This run uses the IHP SG13G2 PDK with a modified .lib file. The gates' delay, capacitance and power values were changed, so the results differ from those of the original IHP SG13G2. The other PDK files (.lef, .gds, wire RC) are unchanged.

$ cat src/rtl/vga_timing_pkg.sv
// Shared VGA raster constants (default 640x480@60) and helpers for the
// timing generator, pixel datapath and register block.
package vga_timing_pkg;

    localparam int unsigned DEF_CLK_DIV  = 4;
    localparam int unsigned DEF_H_ACTIVE = 640;
    localparam int unsigned DEF_H_FP     = 16;
    localparam int unsigned DEF_H_SYNC   = 96;
    localparam int unsigned DEF_H_BP     = 48;
    localparam int unsigned DEF_V_ACTIVE = 480;
    localparam int unsigned DEF_V_FP     = 10;
    localparam int unsigned DEF_V_SYNC   = 2;
    localparam int unsigned DEF_V_BP     = 33;

    localparam int unsigned CNT_W = 10;
    typedef logic [CNT_W-1:0] cnt_t;

    function automatic int unsigned axis_total(input int unsigned active, input int unsigned fp,
                                               input int unsigned sync, input int unsigned bp);
        return active + fp + sync + bp;
    endfunction

    localparam int unsigned DEF_H_TOTAL = axis_total(DEF_H_ACTIVE, DEF_H_FP, DEF_H_SYNC, DEF_H_BP);
    localparam int unsigned DEF_V_TOTAL = axis_total(DEF_V_ACTIVE, DEF_V_FP, DEF_V_SYNC, DEF_V_BP);

endpackage

$ cat src/rtl/vga_axis_cnt.sv
// One raster axis: wrapping position counter with carry out, plus blank and
// sync decodes registered from the next-state count.
module vga_axis_cnt
    import vga_timing_pkg::*;
#(
    parameter int unsigned ACTIVE = DEF_H_ACTIVE,
    parameter int unsigned FP     = DEF_H_FP,
    parameter int unsigned SYNC   = DEF_H_SYNC,
    parameter int unsigned BP     = DEF_H_BP
) (
    input  logic clk,
    input  logic rst_n,
    input  logic clr,
    input  logic ce,
    output cnt_t cnt,
    output logic carry,
    output logic blank,
    output logic blank_next,
    output logic sync_n
);

    localparam int unsigned TOTAL   = axis_total(ACTIVE, FP, SYNC, BP);
    localparam cnt_t        LAST    = cnt_t'(TOTAL - 1);
    localparam int unsigned SYNC_LO = ACTIVE + FP;
    localparam int unsigned SYNC_HI = ACTIVE + FP + SYNC;

    cnt_t cnt_reg, cnt_next;
    logic blank_reg, sync_n_reg, sync_n_next;

    // Decodes compare in 32 bits so SYNC_HI == 1024 does not alias to 0.
    always_comb begin
        carry    = !clr && ce && (cnt_reg == LAST);
        cnt_next = cnt_reg;
        if (clr)
            cnt_next = '0;
        else if (ce)
            cnt_next = carry ? '0 : cnt_reg + 1'b1;
        blank_next  = clr || (32'(cnt_next) >= ACTIVE);
        sync_n_next = clr || !((32'(cnt_next) >= SYNC_LO) && (32'(cnt_next) < SYNC_HI));
    end

    always_ff @(posedge clk or negedge rst_n) begin
        if (!rst_n) begin
            cnt_reg    <= '0;
            blank_reg  <= 1'b1;
            sync_n_reg <= 1'b1;
        end else begin
            cnt_reg    <= cnt_next;
            blank_reg  <= blank_next;
            sync_n_reg <= sync_n_next;
        end
    end

    assign cnt    = cnt_reg;
    assign blank  = blank_reg;
    assign sync_n = sync_n_reg;

endmodule

$ cat src/rtl/vga_timing.sv
// VGA raster timing generator: pixel-rate divider driving horizontal and
// vertical axis counters; all outputs registered from next-state counts.
module vga_timing
    import vga_timing_pkg::*;
#(
    parameter int unsigned CLK_DIV  = DEF_CLK_DIV,
    parameter int unsigned H_ACTIVE = DEF_H_ACTIVE,
    parameter int unsigned H_FP     = DEF_H_FP,
    parameter int unsigned H_SYNC   = DEF_H_SYNC,
    parameter int unsigned H_BP     = DEF_H_BP,
    parameter int unsigned V_ACTIVE = DEF_V_ACTIVE,
    parameter int unsigned V_FP     = DEF_V_FP,
    parameter int unsigned V_SYNC   = DEF_V_SYNC,
    parameter int unsigned V_BP     = DEF_V_BP
) (
    input  logic       clk,
    input  logic       rst_n,
    input  logic       vga_en,
    output logic       pix_ce,
    output logic [9:0] hcnt,
    output logic [9:0] vcnt,
    output logic       hblank,
    output logic       vblank,
    output logic       disp_en,
    output logic       hsync_n,
    output logic       vsync_n,
    output logic       frame_start
);

    localparam int unsigned DIV_W = (CLK_DIV > 1) ? $clog2(CLK_DIV) : 1;

    logic [DIV_W-1:0] div_reg;
    logic             div_last;
    logic             pix_ce_reg, frame_start_reg, disp_en_reg;
    logic             h_carry, v_carry, h_blank_next, v_blank_next;

    assign div_last = (div_reg == DIV_W'(CLK_DIV - 1));

    // Disable acts as a synchronous clear that overrides any pending advance.
    always_ff @(posedge clk or negedge rst_n) begin
        if (!rst_n) begin
            div_reg         <= '0;
            pix_ce_reg      <= 1'b0;
            frame_start_reg <= 1'b0;
            disp_en_reg     <= 1'b0;
        end else if (!vga_en) begin
            div_reg         <= '0;
            pix_ce_reg      <= 1'b0;
            frame_start_reg <= 1'b0;
            disp_en_reg     <= 1'b0;
        end else begin
            div_reg         <= div_last ? '0 : div_reg + 1'b1;
            pix_ce_reg      <= div_last;
            frame_start_reg <= h_carry && v_carry;
            disp_en_reg     <= !h_blank_next && !v_blank_next;
        end
    end

    vga_axis_cnt #(
        .ACTIVE(H_ACTIVE), .FP(H_FP), .SYNC(H_SYNC), .BP(H_BP)
    ) u_h (
        .clk        (clk),
        .rst_n      (rst_n),
        .clr        (!vga_en),
        .ce         (pix_ce_reg),
        .cnt        (hcnt),
        .carry      (h_carry),
        .blank      (hblank),
        .blank_next (h_blank_next),
        .sync_n     (hsync_n)
    );

    vga_axis_cnt #(
        .ACTIVE(V_ACTIVE), .FP(V_FP), .SYNC(V_SYNC), .BP(V_BP)
    ) u_v (
        .clk        (clk),
        .rst_n      (rst_n),
        .clr        (!vga_en),
        .ce         (h_carry),
        .cnt        (vcnt),
        .carry      (v_carry),
        .blank      (vblank),
        .blank_next (v_blank_next),
        .sync_n     (vsync_n)
    );

    assign pix_ce      = pix_ce_reg;
    assign frame_start = frame_start_reg;
    assign disp_en     = disp_en_reg;

endmodule

$ cat config.mk
export PLATFORM = ihp-sg13g2
export DESIGN_NAME = vga_timing
export DESIGN_NICKNAME = d
export VERILOG_FILES = /design/src/rtl/vga_timing_pkg.sv /design/src/rtl/vga_axis_cnt.sv /design/src/rtl/vga_timing.sv
export SDC_FILE = /design/constraint.sdc
export NUM_CORES = 1
export LEC_CHECK = 0
export CORE_UTILIZATION = 35
export CTS_CLUSTER_DIAMETER = 60
export DETAILED_ROUTE_END_ITERATION = 8
export DONT_BUFFER_PORTS = 1
export LIB_FILES = /design/modified/sg13g2_stdcell_typ_1p20V_25C.lib
export SYNTH_ARGS = -nofsm -noshare
export SYNTH_HDL_FRONTEND = slang
export SYNTH_SLANG_ARGS = --single-unit
$ cat constraint.sdc
create_clock -name clk -period 1.35 [get_ports clk]
set_input_delay 0.27 -clock clk [delete_from_list [all_inputs] [get_ports clk]]
set_output_delay 0.27 -clock clk [all_outputs]
set_load 0.01 [all_outputs]
$ cat ihp-sg13g2_excerpts/config.mk
# From ihp-sg13g2/config.mk (excerpt)
# The design's config.mk overrides what is set with ?=.
export DONT_USE_CELLS += \
sg13g2_lgcp_1 \
sg13g2_sighold \
sg13g2_slgcp_1 \
sg13g2_dfrbp_2
export CORE_MARGIN ?= 17.5
export PLACE_DENSITY ?= 0.65
export MIN_ROUTING_LAYER    ?= Metal2
export MAX_ROUTING_LAYER    ?= Metal5
$ cat ihp-sg13g2_excerpts/tech.lef
# From ihp-sg13g2/lef/sg13g2_tech.lef (excerpt)
LAYER Metal1
  TYPE ROUTING ;
  DIRECTION HORIZONTAL ;
  PITCH 0.42 ;
  WIDTH 0.16 ;
END Metal1
LAYER Metal2
  TYPE ROUTING ;
  DIRECTION VERTICAL ;
  PITCH 0.48 ;
  WIDTH 0.20 ;
END Metal2
LAYER Metal3
  TYPE ROUTING ;
  DIRECTION HORIZONTAL ;
  PITCH 0.42 ;
  WIDTH 0.20 ;
END Metal3
LAYER Metal4
  TYPE ROUTING ;
  DIRECTION VERTICAL ;
  PITCH 0.48 ;
  WIDTH 0.20 ;
END Metal4
LAYER Metal5
  TYPE ROUTING ;
  DIRECTION HORIZONTAL ;
  PITCH 0.42 ;
  WIDTH 0.20 ;
END Metal5
# From ihp-sg13g2/lef/sg13g2_stdcell.lef (excerpt)
SITE CoreSite
  CLASS CORE ;
  SIZE 0.48 BY 3.78 ;
END CoreSite
$ cat ihp-sg13g2_excerpts/setRC.tcl
# From ihp-sg13g2/setRC.tcl (excerpt)
# kohm/um and pF/um, for estimates until the routed wires are extracted.
set_layer_rc -layer Metal2 -resistance 2.53519E-03 -capacitance 1.69121E-04
set_layer_rc -layer Metal3 -resistance 1.54329E-03 -capacitance 1.82832E-04
set_layer_rc -layer Metal4 -resistance 6.31424E-04 -capacitance 1.66454E-04
set_layer_rc -layer Metal5 -resistance 6.84051E-04 -capacitance 8.57431E-05
set_wire_rc -signal -resistance 2.07259E-03 -capacitance 1.73072E-04
set_wire_rc -clock -resistance 2.48603E-03 -capacitance 1.44812E-04
$ cat ihp-sg13g2_excerpts/modified/cells.lib
/* modified .lib (not the original values) */
/* Excerpt of the modified library that the flow read. Cells: for some kinds of gate, the type with
   the most instances after synthesis of the first run. It also covers part of the worst setup path
   after synthesis of the first run. Delay tables are given for some arcs of that path, cut to the
   rows and columns near its slews and loads. Of an arc's conditions, only those that set its delay
   on the path are kept. Further tables are examples, with their first few index points only. Other
   cells, attributes and tables are omitted. */
/* /design/modified/sg13g2_stdcell_typ_1p20V_25C.lib (modified) */
library (sg13g2_stdcell_typ_1p20V_25C) {
  delay_model : table_lookup;
  capacitive_load_unit (1,pf);
  leakage_power_unit : "1pW";
  time_unit : "1ns";
  voltage_unit : "1V";
  input_threshold_pct_fall : 50;
  input_threshold_pct_rise : 50;
  nom_voltage : 1.2;
  output_threshold_pct_fall : 50;
  output_threshold_pct_rise : 50;
  slew_lower_threshold_pct_fall : 20;
  slew_lower_threshold_pct_rise : 20;
  slew_upper_threshold_pct_fall : 80;
  slew_upper_threshold_pct_rise : 80;
  power_lut_template (POWER_7x7ds1) {
    variable_1 : input_transition_time;
    variable_2 : total_output_net_capacitance;
  }
  lu_table_template (TIMING_DELAY_7x7ds1) {
    variable_1 : input_net_transition;
    variable_2 : total_output_net_capacitance;
  }
  power_lut_template (passive_POWER_7x1ds1) {
    variable_1 : input_transition_time;
  }
  cell (sg13g2_a221oi_1) {
    area : 14.5152;
    cell_leakage_power : 262.041;
    pin (Y) {
      direction : "output";
      function : "!((A1*A2)+(B1*B2)+C1)";
      timing () {
        related_pin : "A1";
        timing_sense : negative_unate;
        timing_type : combinational;
        cell_rise (TIMING_DELAY_7x7ds1) {
          index_1 ("0.0186, 0.0966, 0.174");
          index_2 ("0.001, 0.0234, 0.039");
          values ( \
            "0.0993147, 0.285836, 0.413777", \
            "0.125677, 0.314154, 0.442413", \
            "0.143974, 0.3355, 0.464032" \
          );
        }
      }
    }
    pin (A1) {
      direction : "input";
      capacitance : 0.00355986;
      rise_capacitance : 0.0035295;
      fall_capacitance : 0.00359022;
    }
    pin (A2) {
      direction : "input";
      capacitance : 0.00360296;
      rise_capacitance : 0.00366091;
      fall_capacitance : 0.00354503;
    }
    pin (B1) {
      direction : "input";
      capacitance : 0.00350944;
      rise_capacitance : 0.00349945;
      fall_capacitance : 0.00351942;
    }
    pin (B2) {
      direction : "input";
      capacitance : 0.00362471;
      rise_capacitance : 0.0037023;
      fall_capacitance : 0.00354713;
    }
    pin (C1) {
      direction : "input";
      capacitance : 0.00342708;
      rise_capacitance : 0.00352004;
      fall_capacitance : 0.00333412;
    }
  }
  cell (sg13g2_and2_1) {
    area : 9.072;
    pin (X) {
      direction : "output";
      function : "(A*B)";
      timing () {
        related_pin : "A";
        timing_sense : positive_unate;
        timing_type : combinational;
        cell_rise (TIMING_DELAY_7x7ds1) {
          index_1 ("0.0186, 0.0966, 0.174");
          index_2 ("0.001, 0.0234");
          values ( \
            "0.0735902, 0.149941", \
            "0.109321, 0.186752", \
            "0.132768, 0.211116" \
          );
        }
      }
    }
    pin (A) {
      direction : "input";
      capacitance : 0.00282224;
      rise_capacitance : 0.00282425;
      fall_capacitance : 0.00282022;
    }
    pin (B) {
      direction : "input";
      capacitance : 0.00281509;
      rise_capacitance : 0.00287434;
      fall_capacitance : 0.00275584;
    }
  }
  cell (sg13g2_and4_1) {
    area : 14.5152;
    cell_leakage_power : 253.688;
    pin (X) {
      direction : "output";
      function : "(A*B*C*D)";
      timing () {
        related_pin : "C";
        timing_sense : positive_unate;
        timing_type : combinational;
        cell_rise (TIMING_DELAY_7x7ds1) {
          index_1 ("0.0186, 0.0966, 0.174");
          index_2 ("0.001, 0.0234, 0.039");
          values ( \
            "0.150601, 0.24297, 0.293053", \
            "0.182023, 0.274713, 0.32515", \
            "0.205973, 0.299936, 0.35051" \
          );
        }
      }
    }
    pin (A) {
      direction : "input";
      capacitance : 0.00263044;
      rise_capacitance : 0.0026156;
      fall_capacitance : 0.00264529;
    }
    pin (B) {
      direction : "input";
      capacitance : 0.00277033;
      rise_capacitance : 0.00280859;
      fall_capacitance : 0.00273205;
    }
    pin (C) {
      direction : "input";
      capacitance : 0.00276522;
      rise_capacitance : 0.00281382;
      fall_capacitance : 0.00271663;
    }
    pin (D) {
      direction : "input";
      capacitance : 0.00277406;
      rise_capacitance : 0.00283313;
      fall_capacitance : 0.00271497;
    }
  }
  cell (sg13g2_buf_2) {
    area : 9.072;
    cell_leakage_power : 303.18;
    pin (X) {
      direction : "output";
      function : "A";
      timing () {
        related_pin : "A";
        timing_sense : positive_unate;
        timing_type : combinational;
        cell_fall (TIMING_DELAY_7x7ds1) {
          index_1 ("0.0186, 0.0966");
          index_2 ("0.001, 0.0468");
          values ( \
            "0.0738677, 0.148307", \
            "0.117768, 0.19378" \
          );
        }
      }
    }
    pin (A) {
      direction : "input";
      capacitance : 0.00330027;
      rise_capacitance : 0.00335538;
      fall_capacitance : 0.00324516;
    }
  }
  cell (sg13g2_dfrbpq_1) {
    area : 48.9888;
    cell_leakage_power : 704.512;
    pin (Q) {
      direction : "output";
      function : "IQ";
      timing () {
        related_pin : "CLK";
        timing_sense : non_unate;
        timing_type : rising_edge;
        cell_rise (TIMING_DELAY_7x7ds1) {
          index_1 ("0.0186, 0.0966");
          index_2 ("0.001, 0.0234, 0.039");
          values ( \
            "0.162564, 0.230418, 0.275467", \
            "0.201638, 0.27009, 0.315259" \
          );
        }
      }
    }
    pin (CLK) {
      direction : "input";
      capacitance : 0.00268659;
      rise_capacitance : 0.00288027;
      fall_capacitance : 0.00246063;
      internal_power () {
        rise_power (passive_POWER_7x1ds1) {
          index_1 ("0.0186, 0.0966");
          values ( \
            "0.013919, 0.0134322" \
          );
        }
      }
    }
    pin (D) {
      direction : "input";
      capacitance : 0.00137703;
      rise_capacitance : 0.00136724;
      fall_capacitance : 0.00138683;
    }
    pin (RESET_B) {
      direction : "input";
      capacitance : 0.00493406;
      rise_capacitance : 0.00494369;
      fall_capacitance : 0.00492603;
    }
    ff (IQ,IQN) {
      clear : "RESET_B'";
      clocked_on : "CLK";
      next_state : "D";
    }
  }
  cell (sg13g2_inv_1) {
    area : 5.4432;
    cell_leakage_power : 65.5233;
    pin (Y) {
      direction : "output";
      function : "!(A)";
      timing () {
        related_pin : "A";
        timing_sense : negative_unate;
        timing_type : combinational;
        cell_rise (TIMING_DELAY_7x7ds1) {
          index_1 ("0.0186, 0.0966, 0.174");
          index_2 ("0.001, 0.0234, 0.039");
          values ( \
            "0.0310527, 0.128194, 0.193487", \
            "0.0601484, 0.192342, 0.260236", \
            "0.0746835, 0.243155, 0.318968" \
          );
        }
      }
    }
    pin (A) {
      direction : "input";
      capacitance : 0.00263805;
      rise_capacitance : 0.00268566;
      fall_capacitance : 0.00259045;
    }
  }
  cell (sg13g2_nand2_1) {
    area : 7.2576;
    cell_leakage_power : 83.683;
    pin (Y) {
      direction : "output";
      function : "!(A*B)";
    }
    pin (A) {
      direction : "input";
      capacitance : 0.00337654;
      rise_capacitance : 0.00342534;
      fall_capacitance : 0.00332774;
    }
    pin (B) {
      direction : "input";
      capacitance : 0.0034844;
      rise_capacitance : 0.00362236;
      fall_capacitance : 0.00334643;
    }
  }
  cell (sg13g2_nand3_1) {
    area : 9.072;
    pin (Y) {
      direction : "output";
      function : "!(A*B*C)";
      timing () {
        related_pin : "C";
        timing_sense : negative_unate;
        timing_type : combinational;
        cell_fall (TIMING_DELAY_7x7ds1) {
          index_1 ("0.0186, 0.0966");
          index_2 ("0.001, 0.0234");
          values ( \
            "0.0685813, 0.231016", \
            "0.0994715, 0.268516" \
          );
        }
      }
    }
    pin (A) {
      direction : "input";
      capacitance : 0.00336933;
      rise_capacitance : 0.00341142;
      fall_capacitance : 0.00332725;
    }
    pin (B) {
      direction : "input";
      capacitance : 0.0035211;
      rise_capacitance : 0.00364444;
      fall_capacitance : 0.00339776;
    }
    pin (C) {
      direction : "input";
      capacitance : 0.00348563;
      rise_capacitance : 0.00362729;
      fall_capacitance : 0.00334397;
    }
  }
  cell (sg13g2_nor2_1) {
    area : 7.2576;
    cell_leakage_power : 97.0205;
    pin (Y) {
      direction : "output";
      function : "!(A+B)";
      internal_power () {
        related_pin : "B";
        rise_power (POWER_7x7ds1) {
          index_1 ("0.0186, 0.0966, 0.174");
          index_2 ("0.001, 0.0234, 0.039");
          values ( \
            "0.00208262, 0.00247215, 0.00247449", \
            "0.00200484, 0.002236, 0.00226911", \
            "0.00214851, 0.00221537, 0.00223312" \
          );
        }
      }
    }
    pin (A) {
      direction : "input";
      capacitance : 0.00285824;
      rise_capacitance : 0.00283145;
      fall_capacitance : 0.00288503;
    }
    pin (B) {
      direction : "input";
      capacitance : 0.00274392;
      rise_capacitance : 0.0028132;
      fall_capacitance : 0.00267462;
    }
  }
  cell (sg13g2_nor4_2) {
    area : 21.7728;
    pin (Y) {
      direction : "output";
      function : "!(A+B+C+D)";
      timing () {
        related_pin : "A";
        timing_sense : negative_unate;
        timing_type : combinational;
        cell_rise (TIMING_DELAY_7x7ds1) {
          index_1 ("0.0186, 0.0966");
          index_2 ("0.001, 0.0468");
          values ( \
            "0.107868, 0.374531", \
            "0.13256, 0.399756" \
          );
        }
      }
    }
    pin (A) {
      direction : "input";
      capacitance : 0.00541335;
      rise_capacitance : 0.00535081;
      fall_capacitance : 0.00547588;
    }
    pin (B) {
      direction : "input";
      capacitance : 0.00537413;
      rise_capacitance : 0.00535782;
      fall_capacitance : 0.00539043;
    }
    pin (C) {
      direction : "input";
      capacitance : 0.00533174;
      rise_capacitance : 0.00535814;
      fall_capacitance : 0.00530533;
    }
    pin (D) {
      direction : "input";
      capacitance : 0.00520193;
      rise_capacitance : 0.00537556;
      fall_capacitance : 0.0050283;
    }
  }
  cell (sg13g2_o21ai_1) {
    area : 9.072;
    cell_leakage_power : 227.952;
    pin (Y) {
      direction : "output";
      function : "!((A1+A2)*B1)";
      timing () {
        related_pin : "A1";
        timing_sense : negative_unate;
        timing_type : combinational;
        cell_rise (TIMING_DELAY_7x7ds1) {
          index_1 ("0.0186, 0.0966, 0.174");
          index_2 ("0.001, 0.0234, 0.039");
          values ( \
            "0.107615, 0.360039, 0.532884", \
            "0.153511, 0.412212, 0.585512", \
            "0.183353, 0.456862, 0.630796" \
          );
        }
      }
    }
    pin (A1) {
      direction : "input";
      capacitance : 0.00357384;
      rise_capacitance : 0.00367203;
      fall_capacitance : 0.00347566;
    }
    pin (A2) {
      direction : "input";
      capacitance : 0.00354104;
      rise_capacitance : 0.00373919;
      fall_capacitance : 0.00334288;
    }
    pin (B1) {
      direction : "input";
      capacitance : 0.00340221;
      rise_capacitance : 0.0034976;
      fall_capacitance : 0.00330682;
    }
  }
  cell (sg13g2_or2_1) {
    area : 9.072;
    cell_leakage_power : 253.918;
    pin (X) {
      direction : "output";
      function : "(A+B)";
      timing () {
        related_pin : "A";
        timing_sense : positive_unate;
        timing_type : combinational;
        cell_rise (TIMING_DELAY_7x7ds1) {
          index_1 ("0.0186, 0.0966");
          index_2 ("0.001, 0.0234");
          values ( \
            "0.0749677, 0.162714", \
            "0.124395, 0.212837" \
          );
        }
      }
    }
    pin (A) {
      direction : "input";
      capacitance : 0.00274031;
      rise_capacitance : 0.00272982;
      fall_capacitance : 0.00275079;
    }
    pin (B) {
      direction : "input";
      capacitance : 0.0025498;
      rise_capacitance : 0.00260735;
      fall_capacitance : 0.00249225;
    }
  }
  cell (sg13g2_xnor2_1) {
    area : 14.5152;
    cell_leakage_power : 399.272;
    pin (Y) {
      direction : "output";
      function : "!(A^B)";
      internal_power () {
        related_pin : "B";
        rise_power (POWER_7x7ds1) {
          index_1 ("0.0186, 0.0966");
          index_2 ("0.001, 0.0234");
          values ( \
            "0.00843194, 0.0083969", \
            "0.00807452, 0.00824163" \
          );
        }
      }
    }
    pin (A) {
      direction : "input";
      capacitance : 0.00624019;
      rise_capacitance : 0.00627703;
      fall_capacitance : 0.00620335;
    }
    pin (B) {
      direction : "input";
      capacitance : 0.00564802;
      rise_capacitance : 0.00567167;
      fall_capacitance : 0.00562438;
    }
  }
  cell (sg13g2_xor2_1) {
    area : 14.5152;
    pin (X) {
      direction : "output";
      function : "(A^B)";
      timing () {
        related_pin : "B";
        timing_sense : positive_unate;
        timing_type : combinational;
        when : "!A";
        cell_rise (TIMING_DELAY_7x7ds1) {
          index_1 ("0.0186, 0.0966, 0.174");
          index_2 ("0.001, 0.0234");
          values ( \
            "0.076356, 0.207414", \
            "0.1083, 0.241573", \
            "0.130017, 0.263368" \
          );
        }
      }
    }
    pin (A) {
      direction : "input";
      capacitance : 0.00637725;
      rise_capacitance : 0.00645315;
      fall_capacitance : 0.00630134;
    }
    pin (B) {
      direction : "input";
      capacitance : 0.00570053;
      rise_capacitance : 0.00579061;
      fall_capacitance : 0.00561044;
    }
  }
}
(results with the modified .lib)
; ---- Yosys cells after proc, flatten, opt, wreduce, memory -nomap -nowiden
; Index checks and enable logic that the tools add are counted.
; Widths: inputs -> output; s select.
[totals]
elab_cells = 50
regBits = 29
out_inout_bits = 27
inputBits = 3
mem_count = 0
latchBits = 0
mem_bits_rw = 0
romBits = 0
[classes]
div = 0
reduce_logical = 17
n_lt_le_gt_ge = 6
mux = 11
n_eq_ne = 3
n_bitwise = 0
addsub = 3
shift = 0
multipliers = 0
[op_table]
columns = cell, count
row1 = $mux 10, 6
row2 = $add 10x1->10 const B, 2
row3 = $eq 10x10->1 const B, 2
row4 = $ge 10x10->1 const B, 2
row5 = $ge 10x9->1 const B, 2
row6 = $lt 10x10->1 const B, 1
row7 = $lt 10x9->1 const B, 1
row8 = $logic_and 1x1->1, 8
row9 = $logic_not 1->1, 5
row10 = $logic_or 1x1->1, 4
row11 = $mux 2, 2
row12 = $mux 1, 3
row13 = $add 2x1->2 const B, 1
row14 = $eq 2x2->1 const B, 1

; ---- Longest topological paths before layout
; Gate-level depths: netlist of the first run.
[logic_depth]
depth_word = 12
ltp_mapped = 7
mapped_depth_nobuf = 5

; ---- Hierarchy
; A second synthesis of the first run with hierarchy kept.
[hier_totals]
hier_cells = 146
area_unflattened_um2 = 2663.5
[modules_own_cells]
columns = module, seq_area_each_um2, cells_each, instances, area_each_um2
row1 = vga_axis_cnt at u_v, 587.9, 73, 1, 1210.2
row2 = vga_axis_cnt at u_h, 587.9, 61, 1, 1126.7
row3 = vga_timing, 244.9, 12, 1, 326.6

; ---- Worst setup path after synthesis of the first run
; No wires, ideal clock.
[synth_timing]
path_kind = reg2reg
startpoint = register pix_ce_reg, in the netlist pix_ce
endpoint = register u_v.cnt_reg[9], in the netlist u_v.cnt[9]
t_arrival_ps = 1291
setup_slack_ps = -64
period_less_slack_ps = 1414
setup_ps = 123
stages_incl_launch_ff = 8
required_ps = 1227
path_buffers = 2
cell_sequence = dfrbpq_1 > and4_1 > buf_2 > nand3_1 > buf_2 > nor4_2 > xor2_1 > and2_1
[synth_via]
elab_chain_cells = 7
[synth_lines]
columns = item, line_no
row1 = "start, declared", vga_timing.sv:34  ; logic pix_ce_reg, frame_start_reg, disp_en_reg;
row2 = "start signal, assigned", vga_timing.sv:53  ; pix_ce_reg <= div_last;
row3 = $logic_and 1x1->1 (*) (2 in series), vga_axis_cnt.sv:32  ; carry = !clr && ce && (cnt_reg == LAST);
row4 = $logic_and 1x1->1 (2 in series), vga_axis_cnt.sv:32
row5 = $mux 10, vga_axis_cnt.sv:37  ; cnt_next = carry ? '0 : cnt_reg + 1'b1;
row6 = $mux 10 (*), vga_axis_cnt.sv:36  ; else if (ce)
row7 = $mux 10 (*), vga_axis_cnt.sv:34  ; if (clr)
row8 = via u_v.cnt_next[9], vga_axis_cnt.sv:27  ; cnt_t cnt_reg, cnt_next;
row9 = "end signal, assigned", vga_axis_cnt.sv:48  ; cnt_reg <= cnt_next;
row10 = "end, declared", vga_axis_cnt.sv:27
; The timed path passes the listed nets; every way through them passes the cells marked *.

; ---- Worst setup path after layout of the first run
[layout_timing]
startpoint = register u_h.cnt_reg[1], in the netlist u_h.cnt[1]
endpoint = register disp_en_reg, in the netlist disp_en
[layout_via]
elab_chain_cells = 12
word_cells_on_any_way = 19
classes_between = add/sub (1) / order compare (2) / eq/ne (1) / mux (7) / reduce/logical (8)
[layout_lines]
columns = item, line_no
row1 = "start, declared", vga_axis_cnt.sv:27
row2 = "start signal, assigned", vga_axis_cnt.sv:48
row3 = "parallel branches: the longest is 10 deep, another holds $add 10x1->10", --
row4 = $logic_and 1x1->1 (*), vga_timing.sv:55  ; disp_en_reg <= !h_blank_next && !v_blank_next;
row5 = $mux 1 (*), vga_timing.sv:46  ; end else if (!vga_en) begin
row6 = "end signal, assigned", vga_timing.sv:55
row7 = "end, declared", vga_timing.sv:34
; Every way passes the cells marked *.

; ---- Cells and area after synthesis of the first run, for the excerpt's cell types
[synth_cells_by_type]
columns = lib_cell, count, area_um2
row1 = dfrbpq_1, 29, 1420.7
row2 = nor2_1, 22, 159.7
row3 = xnor2_1, 10, 145.2
row4 = nand2_1, 10, 72.6
row5 = xor2_1, 9, 130.6
row6 = inv_1, 9, 49.0
row7 = nand3_1, 8, 72.6
row8 = and4_1, 6, 87.1
row9 = o21ai_1, 6, 54.4
row10 = and2_1, 5, 45.4
row11 = a221oi_1, 4, 58.1
row12 = buf_2, 2, 18.1
row13 = or2_1, 2, 18.1
row14 = nor4_2, 1, 21.8
row15 = types not in the excerpt (12), 29, 301.2
row16 = total, 152, 2654.5

; ---- Cell delays on the worst setup path before layout of the first run
; No wires, ideal clock.
[synth_launch]
path_kind = reg2reg
launch_clk_at_ns = 0.0000
[synth_path_arcs]
columns = lib_cell, arc, edge_in_out, input_slew_ns, fanout, output_load_pF, cell_delay_ns
row1 = dfrbpq_1, CLK -> Q, rise -> rise, 0.0000, 5, 0.0258, 0.2278
row2 = and4_1, C -> X, rise -> rise, 0.1170, 1, 0.0034, 0.1981
row3 = buf_2, A -> X, rise -> rise, 0.0459, 7, 0.0251, 0.1286
row4 = nand3_1, C -> Y, rise -> fall, 0.0757, 1, 0.0032, 0.1079
row5 = buf_2, A -> X, fall -> fall, 0.0950, 8, 0.0268, 0.1597
row6 = nor4_2, A -> Y, fall -> rise, 0.0661, 1, 0.0058, 0.1508
row7 = xor2_1, B -> X, rise -> rise, 0.1367, 4, 0.0134, 0.1934
row8 = and2_1, A -> X, rise -> rise, 0.1434, 1, 0.0014, 0.1248
[synth_capture]
t_arrival_ns = 1.2911
required_ns = 1.2272
setup_slack_ns = -0.0639

(results with the modified .lib)
==> results, run 1 <==
- The number of fill cells in the layout is 432.
- Across all register-to-register paths, the minimum setup slack is -0.01 ns.
- For this run, the number of Yosys warnings is 1.
- The post-route clock skew is 0.00843 ns.
- The tool flagged a number of max-cap violations equal to 0.
- The die area is 0.0149 sq mm.
- The number of antenna diodes is 0.
- The clock latency at the later pin of the worst-skew pair is 0.29 ns.
- The first global-routing pass estimated 7750 um of wire.
- The detailed router finished its first iteration with 95 violations.
- Based on the critical path, the design can be clocked at up to 735 MHz.
- The worst reg-to-reg path cell count is 5.
- The worst setup path is launched from a flop.
- Summing the areas of all compound-gate instances in the mapped netlist gives 5.26% of the synthesized area.
- The number of clock sinks is 29.
- In this run the critical register-to-register path is launched from u_h.cnt[1].
- For this design the ratio of total power to cell area is 668 mW/mm^2.
- The topmost layer with routed signal wires is Metal4.
- The min-delay analysis places its worst path in the category in2async.
- Entering global routing, the biggest net connects 30 pins.
- Setup violations remaining at the end of the flow were counted as 2.
- The count of TritonRoute iterations in the first routing pass is 4.
- By area, the combinational part of the netlist is dominated by simple AND/OR/NAND/NOR gates.
- The number of max-fanout violations in the final report is 0.
- STA puts the critical path data arrival time at 1.51 ns.
- The number of hold-slack violations in the final timing report is 0.
- The post-synthesis share of cell area spent on xor and xnor gates is 10.4%.
- The number of nets in the synthesized netlist is 155.
- The post-layout total power is 0.00207 W.
- The height of the chip is 122 um.
- The worst relative slew slack is 88.9%.
- After detailed routing, the wire length on Metal2 is 3100 um.
- Input and output buffers added on the ports amount to 0.
- The number of ports placed on the die boundary is 30.
- The starting utilization of the core area is 36.9%.
- In this run the core area contains 22 standard-cell rows.
- The sum of Metal3 wire segment lengths after detailed routing is 1920 um.
- The post-detailed-placement cell area is 0.00286 sq mm.
- After the last flow step, the layout net total stands at 197.
- TritonCTS created 9 clock buffers.
- The average routed wire per standard cell is 26.3 um.
- The via count of the first global-routing pass is 1211.
- The overall die width is 122 um.
- Detailed routing inserted a total of 1223 vias.
- The smallest setup slack after layout is -0.00988 ns.
- The hold slack is 0.0729 ns.
- The post-route standard cell area excluding fillers is 0.00310 sq mm.
- In this run the deepest clock path goes through 2 buffers.
- The number of antenna violations at the first check in global routing is 0.
- The static leakage power is 346 nW.
- The biggest fanout along the worst timing path is 6.
- The routed design uses 211 um of Metal4 wire.
- The count of nets left with antenna violations after detail routing is 0.
- The critical setup path kind is reg2reg.
- The post-synth design cell area is 0.00265 sq mm.
- Of the total synthesized cell area, the portion taken by AND, OR, NAND and NOR gates is 27.8%.
- Setup repair after global routing could not meet its margin everywhere.
- Of the cells placed in the final design, the portion with a size suffix greater than 1 is 14.6%.
- The routability-driven placement congestion ratio is 0.454.
- The CTS tree is done.
- The run finished, with violations left.
- The flip-flop and latch count after synthesis is 29.
- Data on the critical path is required at its endpoint by 1.50 ns.
- The clock tree synthesis step divided the H-tree into 3 levels.
- After clock tree synthesis, the clock-pin slew on the worst setup and hold paths is 0.05 ns.
- The final clock period utilization by the worst path is 101%.
- The flow inserted 0 tap cells.
- The final sum of negative setup slack is -0.0189 ns.
- Compared with the post-synthesis result, the final layout area differs by 17.0%.
- The maximum resistive drop on vdd is 3.48 mV.
- The checks that failed: negative setup slack.
- The root buffer cell chosen for the clock tree is buf_4.
- The core occupancy in the finished layout is 43.2%.
- The HPWL reported at the end of detailed placement is 3810 um.
- For this run, design rule violations remaining after detail routing come to 0.
- For the pin with the worst max-slew slack, the measured transition is 0.279 ns.
- The wire length reported by the detailed router is 5230 um.
- After synthesis, the netlist uses 26 different library cells.
- The synthesized instance count is 152.
- For this run, the total global-route usage over all layers was measured as 4.92%.
- The sequential-to-total area share from yosys stat is 53.5%.
- STA classifies the critical path endpoint as a flop.
- The terminus of the critical flop-to-flop path is disp_en.
- The global-route congestion overflow total is 0.
- The time the worst path needs with I/O delays and setup is 1.36 ns.
- The post-synthesis mux area share is 0%.
- The number of slew-limit violations in the final report came to 0.
- A synthesized cell averages 17.5 sq um.
- The post-detailed-route via-to-cell ratio is 6.15.
- The core region is 0.00719 sq mm.
routing by layer:
metal | vias up | global-route usage, %
Metal1 | 634 | -
Metal5 | - | 0
Metal3 | 27 | 6.82
Metal2 | 562 | 13.5
Metal4 | 0 | 0.160
layout by cell type, fill, tap and decap left out, drive strengths merged, types with 5 or more instances in the layout:
cell	netlist	layout
xnor2	10	10
and4	6	6
xor2	9	9
nand2	10	10
and2	5	5
nand3	8	8
dfrbpq	29	29
nor2	22	22
inv	9	13
nand4	5	5
buf	4	47
o21ai	6	6
worst max-delay path by stage:
stage	start	to	slack [ns]
6_report	u_h.cnt[1]	disp_en	-0.01
5_1_grt	u_h.cnt[1]	u_v.blank	-0.11
4_1_cts	u_h.cnt[1]	u_v.sync_n	0.02
3_5_place_dp	vga_en	u_v.sync_n	0.01
3_3_place_gp	vga_en	disp_en	0.01
2_1_floorplan	pix_ce	u_v.cnt[9]	-0.04
Yosys cell counts:
master     n  area share (%)
dfrbpq_1  29              54
nor2_1    22             6.0
nand2_1   10             2.7
xnor2_1   10             5.5
inv_1      9             1.8
xor2_1     9             4.9
nand3_1    8             2.7
and4_1     6             3.3
o21ai_1    6             2.1
and2_1     5             1.7
nand4_1    5             2.1
a221oi_1   4             2.2
nor3_1     4             1.4
a21oi_1    3             1.0
and3_1     3             1.4
nand2b_1   3             1.0
nor4_1     3             1.2
buf_1      2            0.55
buf_2      2            0.68
nor2b_1    2            0.68
or2_1      2            0.68
and3_2     1            0.48
nand3b_1   1            0.48
nor2b_2    1            0.48
nor4_2     1            0.82
or4_1      1            0.55
metrics by stage:
| step | std cells | worst slack (ns) |
|---|---|---|
| floorplan | 152 | -0.0355 |
| global placement | 179 | 0.0120 |
| detailed placement | 179 | 0.00955 |
| CTS | 195 | 0.0227 |
| global route | 199 | -0.113 |
| finish | 199 | -0.00988 |
critical path, cell delays in order (launching register included):
cell,delay (ns)
dfrbpq_2,0.20
and4_2,0.26
and3_2,0.23
nand4_1,0.21
and2_2,0.18
a221oi_1,0.14
cells by family (layout without fill, tap and decap cells):
group,Yosys count,count (layout)
AO/OA/AOI/OAI,13,13
XOR/XNOR,19,19
buffers and inverters,13,60
flip-flops,29,29
AND/OR/NAND/NOR,78,78
area by class of cell:
| type | instances | area (sq um) | area share [%] |
|---|---|---|---|
| inverter | 9 | 49.0 | 1.58 |
| sequential | 29 | 1430 | 46.1 |
| timing repair buffer | 35 | 261 | 8.42 |
| clock inverter | 4 | 21.8 | 0.701 |
| multi-input combinational | 110 | 1190 | 38.3 |
| clock buffer | 12 | 152 | 4.91 |
report_power, final:
part | switching, W | internal (W) | total (W)
clock network | 0.000224 | 0.000349 | 0.000574
registers | 0.00000412 | 0.00147 | 0.00148
logic | 0.0000133 | 0.00000957 | 0.0000229
total | 0.000242 | 0.00183 | 0.00207
timing repair:
action	4_1_cts	5_1_grt
resized for setup	1	8
setup endpoints to repair	2	15
pin swaps	0	11
hold buffers	0	0
gates cloned	0	0
setup buffers	0	4
(Power assumes the default switching activity.)
==> run 2: changes to the inputs <==
CTS_BUF_LIST = sg13g2_buf_8   (was unset)
PLACE_DENSITY = 0.55   (was unset)
(results with the modified .lib)
==> run 2 against run 1 <==
Net effect:
- the flow now finishes without violations
- flip-flop and latch count stayed put
- clock power is 60% higher
- first-iteration DRC count is 36% lower
- wire length is 0.38% lower
- maximum frequency is 3.2% higher
- core utilization is 1.9 points higher
- die area stayed put
- final cell count is 2.5% higher
==> results, run 2 (synthesis results as in run 1) <==
- The run finished with clean final reports.
- The critical path goes through and4_2 > and2_1 > o21ai_1 > o21ai_1 > inv_1.
- The DRC marker count from the first detailed-route iteration came to 61 (-36%).
- The vias after detailed routing came to 1196 (-2.2%).
- The count of nets left with antenna violations after detail routing is 0 (unchanged).
- The global-route wire length before repair is 8290 um (+7.0%).
- The routing usage on Metal4 is 0.0320% (-0.13 points).
- The number of clock sinks came to 29 (unchanged).
- The starting utilization of the core area is 36.9% (unchanged).
- The row count came to 22 (unchanged).
- The most prevalent standard cell on the critical path is o21ai_1.
- The post-route clock skew came to 0.00465 ns (-0.00378 ns).
- The number of antenna diodes came to 0 (unchanged).
- The die area came to 0.0149 sq mm (unchanged).
- The post-detailed-route via-to-cell ratio is 5.86 (-4.6%).
- The H-tree depth is 3 (unchanged).
- The data arrival time at the worst-slack endpoint came to 1.40 ns (-0.11 ns).
- The data required time at the worst endpoint came to 1.43 ns (-0.07 ns).
- The smallest setup slack after layout is 0.0322 ns (+0.0421 ns).
- The share of post-route cells with drive strength above 1 is 15.7% (+1.1 points).
- The critical setup path kind is reg2reg.
- The highest cell delay on the worst timing path is 0.33 ns (+0.07 ns).
- The time the worst path needs with I/O delays and setup is 1.32 ns (-0.0421 ns).
- STA classifies the critical path endpoint as a flop.
- The hold buffer count at CTS is 0 (unchanged).
- The number of hold-slack violations in the final timing report is 0 (unchanged).
- The overall die width is 122 um (unchanged).
- The biggest fanout along the worst timing path is 6 (unchanged).
- After global routing, the most crowded layer is Metal2.
- The global-route congestion overflow total is 0 (unchanged).
- The average routed wire per standard cell is 25.6 um (-2.8%).
- The hold slack is 0.146 ns (+0.0730 ns).
- The wire length reported by the detailed router is 5210 um (-0.38%).
- The final net count is 202 (+2.5%).
- The tree is rooted in a buf_8.
- The number of max-fanout violations in the final report came to 0 (unchanged).
- The number of slew-limit violations in the final report is 0 (unchanged).
- The number of cells in the design after placement is 179 (unchanged).
- The worst hold path belongs to the class in2async.
- The CTS tree is done.
- The library cell used most frequently in the layout, excluding fill and tap cells, is buf_1.
- The clock-pin slew of the registers on the worst-case setup and hold paths is 0.03 ns (-0.02 ns).
- Among all stages on the critical path, the largest delay is contributed by o21ai_1.
- The kind of launch point of the worst setup path is a flop.
- The maximum resistive drop on vdd came to 7.17 mV (+110%).
- The number of buffers inserted during clock tree synthesis is 9 (unchanged).
- The placeable core area is 0.00719 sq mm (unchanged).
- The routability-driven placement congestion ratio is 0.490 (+7.9%).
- The top cell types in the final layout, fill and taps aside, are buf_1 (34), nor2_1 (21), dfrbpq_1 (21).
- The port buffer count is 0 (unchanged).
- The number of remaining DRC errors is 0 (unchanged).
- The static leakage power is 335 nW (-3.2%).
- The count of TritonRoute iterations in the first routing pass is 4 (unchanged).
- The clock latency at the later pin of the worst-skew pair came to 0.23 ns (-0.06 ns).
- The non-filler instance count after layout is 204 (+2.5%).
- The tapcell count is 0 (unchanged).
- The total of endpoints with negative setup slack in the final report came to 0 (-2).
- The core occupancy in the finished layout was 45.1% (+1.9 points).
- The measured slew at the worst slew-check pin is 0.300 ns (+0.0207 ns).
- The Metal3 track demand over resource in global routing is 8.69% (+1.9 points).
- The achievable clock frequency was 759 MHz (+3.2%).
- The pin count of the biggest net entering global routing is 30 (unchanged).
- The worst relative slew slack came to 88.0% (-0.83 points).
- The final clock period utilization by the worst path was 97.6% (-3.1 points).
- The maximum root-to-sink buffer count was 2 (unchanged).
- The HPWL reported at the end of detailed placement is 3850 um (+1.2%).
- The layout-stage area growth over the synthesis result is 22.0%.
- Setup repair after global routing could not meet its margin everywhere.
- The via count of the first global-routing pass is 1254 (+3.6%).
- The power per cell area is 749 mW/mm^2 (+12%).
- The number of antenna violations at the first check in global routing was 0 (unchanged).
- The number of ports placed on the die boundary is 30 (unchanged).
- The Metal2 usage in global routing is 12.8% (-0.67 points).
- The height of the chip is 122 um (unchanged).
- The total of max-cap violations is 0 (unchanged).
- The worst setup slack before clock tree synthesis is -0.0643 ns (-0.0739 ns).
- The total global-route track usage came to 5.27% (+0.36 points).
[run 2: changes by cell type in the layout (fill, tap and decap cells not counted), moves of 2 or more]
cell      delta
dfrbpq_2     +2
buf_8       +10
inv_1        +3
dfrbpq_1     -2
buf_4        -9
[run 2: final timing paths]
kind                             from    endpoint  slack (ns)  depth (start not counted)
setup / recovery           u_h.cnt[2]   u_h.blank        0.03                          5
hold / removal                  rst_n  u_h.cnt[4]        0.15                          0
setup reg to reg           u_h.cnt[2]   u_h.blank        0.03                          5
hold reg to reg            div_reg[0]  div_reg[0]        0.29                          1
max in group asynchronous       rst_n  u_v.sync_n        1.18                          0
min in group clk               vga_en  u_v.cnt[5]        0.15                          1
[run 2: area by class of cell]
type | instances | area, sq um
fill | 449 | 3950
sequential | 29 | 1440
multi-input combinational | 110 | 1190
timing repair buffer | 40 | 316
clock buffer | 9 | 212
inverter | 9 | 49.0
clock inverter | 7 | 38.1
[run 2: repair_timing]
| item | in CTS | in global routing |
|---|---|---|
| pin swaps | 2 | 22 |
| endpoints found under the setup margin | 2 | 15 |
| setup buffers | 1 | 8 |
| gates resized for setup | 1 | 15 |
[run 2: critical path: cells and delay by family, from the launching register on]
family	cells	cell delay (ns)
flops	1	0.19
compound gates	2	0.44
buf+inv	1	0.12
simple gates	2	0.43
[run 2: stage by stage]
step	power (W)	instance area (sq um)	TNS, ns
6_report	0.00243	3240	0
3_5_place_dp	0.00152	2860	-0.168
3_3_place_gp	0.00152	2860	-0.194
5_1_grt	0.00248	3240	-0.446
2_1_floorplan	0.00151	2660	-0.118
4_1_cts	0.00244	3120	0
[run 2: report_power, final]
part           internal (W)  total (W)  switching [W]
clock              0.000635   0.000920       0.000286
sequential          0.00148    0.00148     0.00000410
combinational    0.00000902  0.0000227      0.0000136
[run 2: per-layer routing]
metal	wire [um]	share of wire, %
Metal3	2380	46
Metal4	79	1.5
Metal2	2750	53
Metal5	0	0
==> run 3: changes to the inputs <==
BUFFER_PORTS_ARGS = -buffer_cell sg13g2_buf_4   (was unset)
DONT_BUFFER_PORTS = unset   (was 1)
PLACE_DENSITY = 0.6   (was 0.55)
(results with the modified .lib)
==> run 3 against run 2 <==
Net effect:
- hold slack better by 0.13 ns
- total power is 0.12% lower
- non-clock buffer count is 38 higher
- global-route usage is 0.098 points higher
- first-iteration DRC count is 49% higher
- clock skew is 0.0032 ns lower
- flip-flop and latch count stayed put
- die area stayed put
- sequential share of layout area is 6.0 points lower
- core utilization is 7.0 points higher
- final area is 15% higher
- worst setup slack worse by 0.0085 ns
- critical endpoint is now u_v.cnt[4]
==> results, run 3 (synthesis results as in run 1) <==
- Setup repair after global routing could not meet its margin everywhere.
- The post-detailed-placement cell area is 0.00333 sq mm (+17%).
- The library cell used most frequently in the layout, excluding fill and tap cells, is buf_1.
- The hold slack is 0.280 ns (+0.134 ns).
- In the layout the commonest cells are buf_1 (41), buf_4 (31), dfrbpq_1 (23).
- Along the worst hold path, the cell count comes to 1.
- The global-route congestion overflow total is 0 (unchanged).
- The number of buffers inserted during clock tree synthesis is 9 (unchanged).
- The flow ran to the end, and the final reports show no timing, DRC or antenna violations.
- The placeable core area is 0.00719 sq mm (unchanged).
- The H-tree depth is 3 (unchanged).
- The total of max-cap violations is 0 (unchanged).
- By startpoint and endpoint, the worst setup path is classified as reg2reg.
- The vias after detailed routing is 1294 (+8.2%).
- The data arrival time at the worst-slack endpoint is 1.42 ns (+0.02 ns).
- The number of ports placed on the die boundary came to 30 (unchanged).
- The wire length reported by the detailed router is 5340 um (+2.5%).
- The area growth from synthesis to layout is 40.9%.
- The DRC marker count from the first detailed-route iteration came to 91 (+49%).
- The number of antenna diodes came to 0 (unchanged).
- The number of max-fanout violations in the final report came to 0 (unchanged).
- The post-layout total power is 0.00242 W (-0.12%).
- The HPWL reported at the end of detailed placement is 4000 um (+3.9%).
- The number of hold-slack violations in the final timing report is 0 (unchanged).
- The total of endpoints with negative setup slack in the final report is 0 (unchanged).
- The count of TritonRoute iterations in the first routing pass is 4 (unchanged).
- The share of post-route cells with drive strength above 1 is 26.9% (+11 points).
- The number of remaining DRC errors is 0 (unchanged).
- The number of slew-limit violations in the final report is 0 (unchanged).
- The time the worst path needs with I/O delays and setup is 1.33 ns (+0.00847 ns).
- The port buffer count is 29 (+29).
- The path class of the lowest-slack min-delay path is reg2reg.
- The net switching fraction of the power is 12.3% (-0.18 points).
- The clock latency at the later pin of the worst-skew pair is 0.22 ns (about the same).
- The overall die width was 122 um (unchanged).
- The routability-driven placement congestion ratio was 0.489 (-0.25%).
- The clock share of power was 36.6% (-1.4 points).
- The number of clock sinks was 29 (unchanged).
- STA classifies the critical path startpoint as a flop.
- The worst reg-to-reg path cell count is 6 (+1).
- The combinational fraction of design power was 2.3% (+1.4 points).
- The minimum setup slack among reg-to-reg paths is 0.02 ns (about the same).
- The fraction of power consumed by sequential logic is 61.1% (about the same).
- The final net count is 240 (+19%).
- The number of antenna violations at the first check in global routing is 0 (unchanged).
- TritonCTS built the clock tree.
- The clock-pin slew of the registers on the worst-case setup and hold paths is 0.03 ns (about the same).
- The internal power consumption is 0.00212 W (about the same).
- The hold buffer count at CTS was 0 (unchanged).
- The row count was 22 (unchanged).
- The maximum resistive drop on vdd is 3.62 mV (-50%).
- The via count of the first global-routing pass came to 1334 (+6.4%).
- The average routed wire per standard cell is 22.4 um (-12%).
- The final clock period utilization by the worst path is 98.2% (+0.63 points).
- The maximum root-to-sink buffer count was 2 (unchanged).
- The number of fill cells in the layout is 430 (-4.2%).
- The die area is 0.0149 sq mm (unchanged).
- The tapcell count is 0 (unchanged).
- The count of nets left with antenna violations after detail routing is 0 (unchanged).
- The biggest fanout along the worst timing path came to 5 (-1).
- The cell sitting at the root of the clock tree is a buf_8.
- The pin count of the biggest net entering global routing is 9 (-70%).
- The post-route clock skew is 0.00144 ns (-0.00321 ns).
- The static leakage power is 313 nW (-6.4%).
- The non-filler instance count after layout came to 238 (+17%).
- The height of the chip was 122 um (unchanged).
- The total global-route track usage was 5.37% (+0.098 points).
- The post-detailed-route via-to-cell ratio is 5.44 (-7.3%).
- The power per cell area is 648 mW/mm^2 (-13%).
- The switching power is 0.000299 W (-1.6%).
- The worst relative slew slack is 89.9% (+1.9 points).
- The post-route standard cell area excluding fillers came to 0.00374 sq mm (+15%).
- The data required time at the worst endpoint is 1.45 ns (+0.02 ns).
- The sort of element at the end of the critical path is a flop.
- The achievable clock frequency is 754 MHz (-0.64%).
- The global-route wire length before repair was 8510 um (+2.6%).
- The number of cells in the design after placement is 214 (+20%).
- The measured slew at the worst slew-check pin came to 0.253 ns (-0.0471 ns).
- The starting utilization of the core area is 36.9% (unchanged).
run 3: cell types whose count changed in the layout (fill, tap and decap cells not counted), sizes merged:
cell / delta
inv: -4
buf: +38
run 3: critical path, stage by stage, from the launching register on:
cell and delay, ns:
dfrbpq_2 0.19, and4_2 0.27, and3_2 0.22, nand4_1 0.21
buf_1 0.15, xor2_1 0.10, nor2_1 0.06
run 3: path summary, 6_finish.rpt:
kind | startpoint | to
max reg2reg | u_h.cnt[1] | u_v.cnt[4]
min reg2reg | div_reg[0] | div_reg[0]
max in group asynchronous | rst_n | frame_start
max | u_h.cnt[1] | u_v.cnt[4]
min | div_reg[0] | div_reg[0]
min in group asynchronous | rst_n | u_h.cnt[7]
run 3: through the flow:
step,TNS [ns],worst slack [ns],util (%)
after floorplan,-0.118,-0.0355,-
after global placement,-0.436,-0.0911,46.4
after detailed placement,-0.547,-0.114,46.4
after CTS,-0.0306,-0.0186,50.2
after global routing,-0.637,-0.0918,52.0
final,0,0.0237,52.0
run 3: final cells by class:
class                   instances  area [sq um]  share of cell area, %
clock buffers                   9           212                   5.68
multi-input cells             110          1200                   32.1
clock inverters                 3          16.3                  0.437
repair buffers                 78           831                   22.2
inverters                       9          49.0                   1.31
flip-flops and latches         29          1430                   38.3
run 3: power by group through the flow:
stage               logic (W)  registers, W  clock network (W)
global route        0.0000614       0.00148           0.000954
global placement    0.0000545       0.00149                  0
detailed placement  0.0000556       0.00149                  0
CTS                 0.0000562       0.00148           0.000908
finish              0.0000553       0.00148           0.000887
floorplan           0.0000150       0.00150                  0
run 3: what timing repair did:
item / 4_1_cts / 5_1_grt
endpoints found under the hold margin: 0 / 0
setup buffers: 2 / 10
gates resized for setup: 4 / 13
setup endpoints to repair: 4 / 16
pin swaps: 5 / 15
run 3: routing by layer:
layer	vias up	GRT usage, %	wire (um)
Metal5	-	0	0
Metal3	15	8.30	2180
Metal2	557	13.8	3110
Metal1	722	-	-
Metal4	0	0	61
